File: src/rtl/cnt_diff_monitor.sv
// Watches a pair of counters for divergence, captures the first diverging values and reports
// each divergence's length as an event over a valid/ack handshake, with sticky alarm/lost flags.
module cnt_diff_monitor #(
  parameter int unsigned WIDTH  = 32,
  parameter int unsigned RUN_W  = 16,
  parameter int unsigned THRESH = 4
) (
  input  logic             clk,
  input  logic             rst,
  input  logic             en,
  input  logic [WIDTH-1:0] cnt1,
  input  logic [WIDTH-1:0] cnt2,
  input  logic             ack,
  output logic             valid,
  output logic [WIDTH-1:0] cap_cnt1,
  output logic [WIDTH-1:0] cap_cnt2,
  output logic [RUN_W-1:0] run_len,
  output logic [RUN_W-1:0] evt_cnt,
  output logic             mismatch,
  output logic             alarm,
  output logic             lost
);

  localparam logic [RUN_W-1:0] RunMax  = '1;
  localparam logic [RUN_W-1:0] ThreshV = RUN_W'(THRESH);
  localparam logic [RUN_W-1:0] RunOne  = RUN_W'(1);

  typedef enum logic [1:0] {StIdle, StWatch, StRun, StReport} state_e;

  state_e           state_q;
  logic             m;
  logic [RUN_W-1:0] run_inc;

  assign m       = en & (cnt1 != cnt2);
  assign run_inc = (run_len == RunMax) ? run_len : run_len + RunOne;

  always_ff @(posedge clk) begin
    if (rst) begin
      state_q  <= StIdle;
      valid    <= 1'b0;
      cap_cnt1 <= '0;
      cap_cnt2 <= '0;
      run_len  <= '0;
      evt_cnt  <= '0;
      mismatch <= 1'b0;
      alarm    <= 1'b0;
      lost     <= 1'b0;
    end else begin
      mismatch <= m;
      unique case (state_q)
        StIdle: begin
          if (en) state_q <= StWatch;
        end
        StWatch: begin
          if (!en) begin
            state_q <= StIdle;
          end else if (m) begin
            state_q  <= StRun;
            cap_cnt1 <= cnt1;
            cap_cnt2 <= cnt2;
            run_len  <= RunOne;
            if (ThreshV == RunOne) alarm <= 1'b1;
          end
        end
        StRun: begin
          // Dropping enable abandons the run; captured values are left as they were.
          if (!en) begin
            state_q <= StIdle;
          end else if (m) begin
            run_len <= run_inc;
            if (run_inc == ThreshV) alarm <= 1'b1;
          end else begin
            state_q <= StReport;
            valid   <= 1'b1;
            if (evt_cnt != RunMax) evt_cnt <= evt_cnt + RunOne;
          end
        end
        StReport: begin
          // A pending report always completes; any new divergence meanwhile is only flagged.
          if (m) lost <= 1'b1;
          if (ack) begin
            state_q <= StWatch;
            valid   <= 1'b0;
          end
        end
        default: state_q <= StIdle;
      endcase
    end
  end

endmodule

File: config.mk
export PLATFORM = ihp-sg13g2
export DESIGN_NAME = cnt_diff_monitor
export DESIGN_NICKNAME = d
export VERILOG_FILES = /design/src/rtl/cnt_diff_monitor.sv
export SDC_FILE = /design/constraint.sdc
export NUM_CORES = 1
export LEC_CHECK = 0
export ABC_AREA = 1
export BUFFER_PORTS_ARGS = -buffer_cell sg13g2_buf_4
export CAP_MARGIN = 10
export CORE_MARGIN = 20
export CORE_UTILIZATION = 35
export DETAILED_ROUTE_END_ITERATION = 7
export PLACE_DENSITY = 0.55
export REMOVE_ABC_BUFFERS = 1
export SYNTH_ARGS = -nofsm -noshare
export SYNTH_HDL_FRONTEND = slang
export SYNTH_SLANG_ARGS = --single-unit
File: constraint.sdc
create_clock -name clk -period 2.3 [get_ports clk]
set_input_delay 0.115 -clock clk [delete_from_list [all_inputs] [get_ports clk]]
set_output_delay 0.115 -clock clk [all_outputs]
set_load 0.01 [all_outputs]
Word-level counts from Yosys, hierarchy flattened
Cells that the tools add are included.
{"block": "word_totals", "reg_bits": 102, "input_bits": 68, "output_inout_bits": 100, "wordCells": 56}
{"block": "classes", "addsub": 2, "n_eq_ne": 16, "muxes": 17, "bitwise_logic": 2, "n_reduce_logical": 10}
{"operator": "$mux W16", "count": 5}
{"operator": "$add A16 B1 Y16 const B", "count": 2}
{"operator": "$ne A32 B32 Y1", "count": 1}
{"operator": "$pmux W16 S2", "count": 1}
{"operator": "$eq A16 B16 Y1 const B", "count": 1}
{"operator": "$eq A16 B3 Y1 const B", "count": 1}
{"operator": "$ne A16 B16 Y1 const B", "count": 1}
{"operator": "$reduce_and A4 Y1", "count": 4}
{"operator": "$ne A2 B2 Y1 const B", "count": 7}
{"operator": "$mux W2", "count": 6}
{"operator": "$pmux W2 S4", "count": 1}
{"operator": "$ne A3 B3 Y1 const B", "count": 2}
{"operator": "$reduce_and A5 Y1", "count": 1}
{"operator": "$eq A2 B2 Y1 const B", "count": 2}
{"operator": "$reduce_bool A2 Y1", "count": 2}
{"operator": "$mux W1", "count": 3}
{"operator": "$reduce_and A3 Y1", "count": 1}
{"operator": "$eq A2 B1 Y1 const B", "count": 1}
{"operator": "$logic_not A2 Y1", "count": 1}
{"operator": "$pmux W1 S2", "count": 1}
{"operator": "$reduce_and A2 Y1", "count": 1}
{"operator": "$and A1 B1 Y1", "count": 1}
{"operator": "$not A1 Y1", "count": 1}

Logic depth before layout (Yosys ltp)
Gate-level depths: netlist of the first run.
{"block": "depth", "depth_word": 5, "mapped_depth": 14, "mapped_depth_nobuf": 14}

Worst setup path before layout of the first run
Ideal clock, no wire load.
{"block": "synth_timing", "path_type": "flip-flop to flip-flop", "startpoint": "reg run_len[1]", "endpoint": "reg run_len[9]", "setup_ns": 0.127, "arrival_ns": 1.512, "required_ns": 2.173, "path_slack_ns": 0.662, "path_stages_with_launch": 14, "n_path_buf": 1, "period_less_slack_ns": 1.638, "path_cell_list": "dfrbpq_1 -> nand2_2 -> nor3_2 -> nand4_1 -> nor3_2 -> nand3_1 -> nor2_2 -> nand3_1 -> nor2b_2 -> nand2_2 -> buf_8 -> nand2_2 -> nand2_2 -> a21oi_2"}
{"block": "synth_via", "elab_chain_len": 5, "word_cells_on_any_way": 6, "classes_between": "add/sub (1); eq/ne (1); mux (4)"}
{"element": "start: declaration", "line_no": "17", "rtl": "output logic [RUN_W-1:0] run_len,"}
{"element": "start signal: assignment", "line_no": "61", "rtl": "run_len <= RunOne;"}
{"element": "start signal: assignment", "line_no": "70", "rtl": "run_len <= run_inc;"}
{"element": "$add A16 B1 Y16 / $eq A16 B16 Y1 (equally long branches)", "line_no": "35", "rtl": "assign run_inc = (run_len == RunMax) ? run_len : run_len + RunOne;"}
{"element": "$mux W16 (*)", "line_no": "35"}
{"element": "$mux W16 (*)", "line_no": "69", "rtl": "end else if (m) begin"}
{"element": "$mux W16 (*)", "line_no": "67", "rtl": "if (!en) begin"}
{"element": "$pmux W16 S2 (*)", "line_no": "50", "rtl": "unique case (state_q)"}
Mark *: on every way between the ends. The rest lies on a longest branch, timed or not. The select of a mux whose other input is x is not followed.
A chain may end at the register's enable or synchronous reset.

Worst setup path in the final report of the first run
{"block": "layout_timing", "startpoint": "in cnt2[28]", "endpoint": "reg evt_cnt[10]"}
{"block": "layout_via", "elab_chain_len": 4}
{"element": "start: declaration", "line_no": "12", "rtl": "input logic [WIDTH-1:0] cnt2,"}
{"element": "$ne A32 B32 Y1", "line_no": "34", "rtl": "assign m = en & (cnt1 != cnt2);"}
{"element": "$and A1 B1 Y1", "line_no": "34"}
{"element": "$not A1 Y1 (no line)"}
{"element": "$reduce_and A4 Y1 (no line)"}
{"element": "end signal: assignment", "line_no": "75", "rtl": "if (evt_cnt != RunMax) evt_cnt <= evt_cnt + RunOne;"}
{"element": "end: declaration", "line_no": "18", "rtl": "output logic [RUN_W-1:0] evt_cnt,"}
Every way passes these cells.

==> results.py, run 1 <==
metrics = {
    "routing": {
        "num_vias": 4603,
        "drt-vias-per-instance": 4.97,
        "routed_wl_um": 21500,
        "drt-initial-drc-count": 163,
        "drtAntennaViolNets": 0,
        "drc": 0,
        "first_pass_iters": 4,
        "wire_per_inst_um": 23.2,
    },
    "floorplan": {
        "rows": 42,
        "start_util_pct": 36.2,
        "die_area_sq_um": 41600,
        "die_w_um": 204,
        "die_h_um": 204,
        "core_area_sq_um": 26000,
        "io_pins": 168,
        "num_tap_cells": 0,
    },
    "global_route": {
        "grt-ovfl-total": 0,
        "antenna_found_initial": 0,
        "first_global_vias": 4930,
        "grt_start_max_net_pins": 17,
        "grt_pass1_wl_um": 33500,
        "grtUsageTotal_pct": 7.11,
    },
    "placement": {
        "hpwl_um": 18100,
        "io_buffers": 167,
        "preCtsSetupSlack_ps": 393,
        "routabilityCongestion": 0.560,
        "placed_cells": 890,
    },
    "synthesis": {
        "synth_most_common_cell": "dfrbpq_1",
        "synth_xor_area_share_pct": 6.01,
        "synth_flop_cell": "dfrbpq_1",
        "synth_seq_cells": 102,
        "synth_top_cells_by_area": "dfrbpq_1 53%, a21oi_1 7.9%, o21ai_1 6.9%",
        "ys_warn_count": 1,
        "ys_seq_area_share_pct": 53.1,
        "synth-simple-area-share_pct": 15.9,
        "synth_area_sq_um": 9420,
        "yosysTopAreaCell": "dfrbpq_1",
        "synth_cell_type_count": 26,
        "synth_top_area_share_pct": 53.1,
        "synth-compound-area-share_pct": 16.7,
        "synth_cells": 611,
        "synthMuxAreaShare_pct": 0,
        "netlist_top_cells_count": "102 x dfrbpq_1, 92 x inv_1, 82 x a21oi_1",
        "synth_comb_area_leader": "compound AO/OA/AOI/OAI gates",
        "syn_avg_cell_area_sq_um": 15.4,
    },
    "clocking": {
        "clock_path_buffers": 2,
        "cts_tree": "done",
        "numClockSinks": 102,
        "cts.reportedPaths.clkPinSlew_ps": 30,
        "postCtsSetupBuffers": 0,
        "holdBufCountCts": 3,
        "cts_root_buf": "buf_8",
        "cts_made_buffers": 17,
        "cts_max_level": 4,
        "insertion_delay_ps": 300,
        "cts_resized": 0,
    },
    "status": {
        "outcome": "finished with violations",
        "violations": "fanout limit",
    },
    "cells_and_area": {
        "regArea_sq_um": 5000,
        "fillCellCount": 1497,
        "final_cells": 926,
        "syn_to_final_growth_pct": 44.2,
        "nets": 986,
        "drive_gt1_share_pct": 24.1,
        "diodes": 0,
        "multi_input_area_sq_um": 3640,
    },
    "setup_path": {
        "path_max_fanout": 7,
        "crit_type": "in -> reg",
        "critical_path_required_ps": 2470,
        "cp_top_family": "simple AND/OR/NAND/NOR gates",
        "crit_path_start_kind": "primary input",
        "cp-end-kind": "flop",
        "max_stage_delay_ps": 350,
        "crit_path_cell_trace": "dlygate4sd3_1 -> buf_4 -> xnor2_1 -> nand2_1 -> nor2_1 -> nand2_1 -> nor2_1 -> nand2_1 -> nor2_1 -> nand2_2 -> inv_1 -> nand2_1 -> inv_1 -> a21oi_1 -> nor3_1",
        "crit_top_cell": "nand2_1",
        "crit_slowest_cell": "dlygate4sd3_1",
        "critPathArrivalTime_ps": 2080,
        "cp.buffers_inverters": 4,
    },
    "timing": {
        "finalHoldViolations": 0,
        "period_share_pct": 83.0,
        "worstMarginPinSlew_ps": 273,
        "max_freq_mhz": 524,
        "setup_slack_ps": 391,
        "drv_slew": 0,
        "fin_skew_ps": 5.32,
        "timing.final.crit_period_ps": 1910,
        "setup_viol": 0,
        "drv_fanout": 1,
        "relSlewSlack_pct": 89.1,
        "rsz0062_at_grt": "no",
    },
    "flow_run": {
        "cap_violations": 0,
    },
    "pwr": {
        "ir_drop_mv": 5.11,
        "p_leak_nw": 866,
        "powerDensity_nw_per_um2": 386,
    },
    "min_path": {
        "hp-class": "in -> reg",
    },
}
[stage by stage]
step	setup TNS (ps)	hold WS, ps	power [W]	utilization [%]	cell area (sq um)
2_1_floorplan	-23500	165	0.00320	-	9890
3_3_place_gp	0	278	0.00368	48.6	12600
3_5_place_dp	0	281	0.00369	48.6	12600
4_1_cts	0	2.23	0.00530	51.9	13500
5_1_grt	0	0.707	0.00548	52.3	13600
6_report	0	27.6	0.00525	52.3	13600
[worst paths after layout]
path         slack, ps  cells past startpoint      endpoint    startpoint
max                390                     15   evt_cnt[10]      cnt2[28]
min                 30                      3  cap_cnt1[28]      cnt1[28]
max reg2reg        460                     13    run_len[3]    run_len[1]
min reg2reg        290                      2  cap_cnt2[18]  cap_cnt2[18]
[tightest hold or removal path, cell delays in order]
cell and delay, ps:
buf_4 60, o21ai_1 90, a21oi_1 30
[cells by family (layout without fill, tap and decap cells)]
family,count (synthesis),after routing
AO/OA/AOI/OAI,166,166
XOR/XNOR,39,39
buffers and inverters,125,339
flip-flops,102,102
other,1,102
AND/OR/NAND/NOR,178,178
[flip-flops by register name, indices dropped and copies added, names as in the netlist]
name / flops
valid: 1
mismatch: 1
lost: 1
cap_cnt1: 32
state_q: 2
cap_cnt2: 32
run_len: 16
alarm: 1
evt_cnt: 16
[layer usage]
layer / up-vias / part of all wire (%) / wire length [um] / GRT usage [%]
Metal4: 0 / 0.89 / 192 / 0
Metal2: 2017 / 57 / 12300 / 18.6
Metal3: 27 / 42 / 9060 / 10.7
Metal1: 2559 / - / - / -
Metal5: - / 0 / 0 / 0
[cells in the final DEF (no fill, tap or decap), drive strengths merged]
| cell | synthesis | routed |
|---|---|---|
| a21oi | 91 | 91 |
| a221oi | 3 | 3 |
| and2 | 1 | 1 |
| and3 | 1 | 1 |
| buf | 31 | 226 |
| dfrbpq | 102 | 102 |
| dlygate4sd3 | 0 | 9 |
| inv | 94 | 104 |
| nand2 | 87 | 87 |
| nand2b | 8 | 8 |
| nand3 | 9 | 9 |
| nand3b | 1 | 1 |
| nand4 | 4 | 4 |
| nor2 | 38 | 38 |
| nor2b | 6 | 6 |
| nor3 | 23 | 23 |
| o21ai | 72 | 72 |
| tiehi | 1 | 102 |
| xnor2 | 39 | 39 |
[power by group]
group | switching (W) | internal [W]
clock network | 0.000533 | 0.00105
registers | 0.0000923 | 0.00273
logic | 0.000426 | 0.000414
[area by class of cell]
cell class / count / share of cell area, %
Clock inverter: 10 / 0.401
Tie cell: 102 / 5.45
Timing Repair Buffer: 218 / 21.3
Sequential cell: 102 / 36.8
Inverter: 94 / 3.79
Clock buffer: 17 / 5.52
Multi-Input combinational cell: 383 / 26.8
No activity file was read; power rests on OpenSTA's default activity.
==> run 2, diff against run 1 <==
--- a/config.mk
+++ b/config.mk
@@ -11,7 +11,7 @@
 export CORE_MARGIN = 20
 export CORE_UTILIZATION = 35
 export DETAILED_ROUTE_END_ITERATION = 7
-export PLACE_DENSITY = 0.55
+export PLACE_DENSITY = 0.57
 export REMOVE_ABC_BUFFERS = 1
 export SYNTH_ARGS = -nofsm -noshare
 export SYNTH_HDL_FRONTEND = slang
==> constraint.sdc (replaced) <==
create_clock -name clk -period 1.7 [get_ports clk]
set_input_delay 0.085 -clock clk [delete_from_list [all_inputs] [get_ports clk]]
set_output_delay 0.085 -clock clk [all_outputs]
set_load 0.01 [all_outputs]
==> results.py, run 2 (same netlist as run 1, synthesis figures left out) <==
metrics = {
    "status": {
        "outcome": "finished with violations",
        "violations": "fanout limit",
    },
    "floorplan": {
        "num_tap_cells": 0,
        "core_area_sq_um": 26000,
        "rows": 42,
        "die_w_um": 204,
        "die_h_um": 204,
        "start_util_pct": 36.2,
        "io_pins": 168,
        "die_area_sq_um": 41600,
    },
    "min_path": {
        "hp-class": "in -> reg",
    },
    "clocking": {
        "cts_root_buf": "buf_8",
        "cts.reportedPaths.clkPinSlew_ps": 30,
        "cts_made_buffers": 17,
        "cts_max_level": 4,
        "insertion_delay_ps": 300,
        "numClockSinks": 102,
        "cts_tree": "done",
        "clock_path_buffers": 2,
    },
    "cells_and_area": {
        "fin_area_sq_um": 14800,
        "final_cell_mix": "172 x buf_4, 102 x tiehi, 101 x inv_1, 100 x dfrbpq_1, 82 x a21oi_1",
        "nets": 1067,
        "syn_to_final_growth_pct": 57.1,
        "diodes": 0,
        "top_regs": "cap_cnt1 (32), cap_cnt2 (32)",
        "final_cells": 1007,
        "drive_gt1_share_pct": 25.1,
        "final_common_cell": "buf_4",
    },
    "timing": {
        "finalHoldViolations": 0,
        "fin_skew_ps": 2.68,
        "period_share_pct": 93.0,
        "setup_viol": 0,
        "worstMarginPinSlew_ps": 224,
        "timing.final.crit_period_ps": 1580,
        "drv_fanout": 1,
        "hold-worst-slack_ps": 8.04,
        "relSlewSlack_pct": 91.0,
        "max_freq_mhz": 633,
        "drv_slew": 0,
        "fin_tns_setup_ps": 0,
        "setup_slack_ps": 120,
    },
    "setup_path": {
        "critical_path_required_ps": 1880,
        "crit_slowest_cell": "dlygate4sd3_1",
        "path_max_fanout": 8,
        "crit_path_cell_trace": "dlygate4sd3_1 -> buf_4 -> xnor2_1 -> nand2_1 -> nor2_1 -> nand2_1 -> nor2_2 -> nand2_1 -> buf_1 -> nand2_1 -> buf_8 -> buf_8 -> buf_1 -> o21ai_1 -> a21oi_1",
        "cp-end-kind": "flop",
        "max_stage_delay_ps": 370,
        "critPathArrivalTime_ps": 1760,
        "crit_path_start_kind": "primary input",
        "crit_type": "in -> reg",
        "crit_top_cell": "nand2_1",
    },
    "pwr": {
        "ir_drop_mv": 20.0,
        "power.internal_w": 0.00580,
        "switchingPower_w": 0.00147,
        "pwr-share-comb_pct": 17.8,
        "pwr-share-seq_pct": 52.5,
        "p_leak_nw": 825,
        "swShare_pct": 20.3,
        "powerDensity_nw_per_um2": 492,
        "p_clk_share_pct": 29.7,
    },
    "placement": {
        "placed_cells": 911,
        "placed_area_sq_um": 12900,
        "hpwl_um": 18400,
        "routabilityCongestion": 0.553,
        "preCtsSetupSlack_ps": 117,
        "io_buffers": 167,
    },
    "routing": {
        "first_pass_iters": 4,
        "routed_wl_um": 22900,
        "num_vias": 5008,
        "wire_per_inst_um": 22.7,
        "drc": 0,
        "drt-initial-drc-count": 206,
        "drtAntennaViolNets": 0,
        "drt-vias-per-instance": 4.97,
    },
    "global_route": {
        "grt-ovfl-total": 0,
        "grt_start_max_net_pins": 17,
        "grt_pass1_wl_um": 35200,
        "antenna_found_initial": 0,
        "grtUsageTotal_pct": 7.44,
        "first_global_vias": 5141,
    },
    "flow_run": {
        "cap_violations": 0,
    },
}
## run 2: changes by cell type in the layout (fill, tap and decap cells not counted), sizes merged
cell         change
dlygate4sd3     +52
buf             +29
## run 2: final cells by class
type	count	area, sq um
inverters	94	517
fillers	1380	11200
multi-input cells	383	3670
tie cells	102	740
clock inverters	10	54.4
flip-flops and latches	102	5000
clock buffers	17	749
repair buffers	299	4060
## run 2: path summary, 6_finish.rpt
path	startpoint	slack, ps	to	cells past startpoint
setup / recovery	cnt1[16]	120	cap_cnt1[2]	15
hold / removal	cnt1[5]	8	cap_cnt1[5]	3
setup reg to reg	run_len[1]	160	run_len[3]	13
hold reg to reg	cap_cnt1[30]	290	cap_cnt1[30]	2
## run 2: stage by stage
stage               total power, W  util, %
finish                     0.00727     56.9
global placement           0.00503     49.5
CTS                        0.00732     56.3
detailed placement         0.00505     49.5
global route               0.00757     56.9
floorplan                  0.00433        -
## run 2: critical path, delay by kind of cell
kind                      cells  cell delay (ps)
buffers and inverters         6              930
and+or+nand+nor               6              490
AOI/OAI and AO/OA             2              160
xor gates and xnor gates      1               80
## run 2: repair_timing
item	CTS	global route
hold endpoints to repair	60	1
setup buffers	0	8
hold buffers	60	1
endpoints found under the setup margin	0	70
resized for setup	0	22
## run 2: metal layers
| layer | GRT usage [%] | wire [um] |
|---|---|---|
| Metal2 | 19.8 | 13000 |
| Metal3 | 10.8 | 9300 |
| Metal5 | 0 | 0 |
| Metal4 | 0.201 | 589 |
## run 2: power by group through the flow
stage | clock network [W] | registers (W) | logic, W
final | 0.00216 | 0.00382 | 0.00130
after global routing | 0.00231 | 0.00384 | 0.00142
after CTS | 0.00221 | 0.00382 | 0.00129
after detailed placement | 0 | 0.00385 | 0.00120
after global placement | 0 | 0.00384 | 0.00119
after floorplan | 0 | 0.00387 | 0.000451
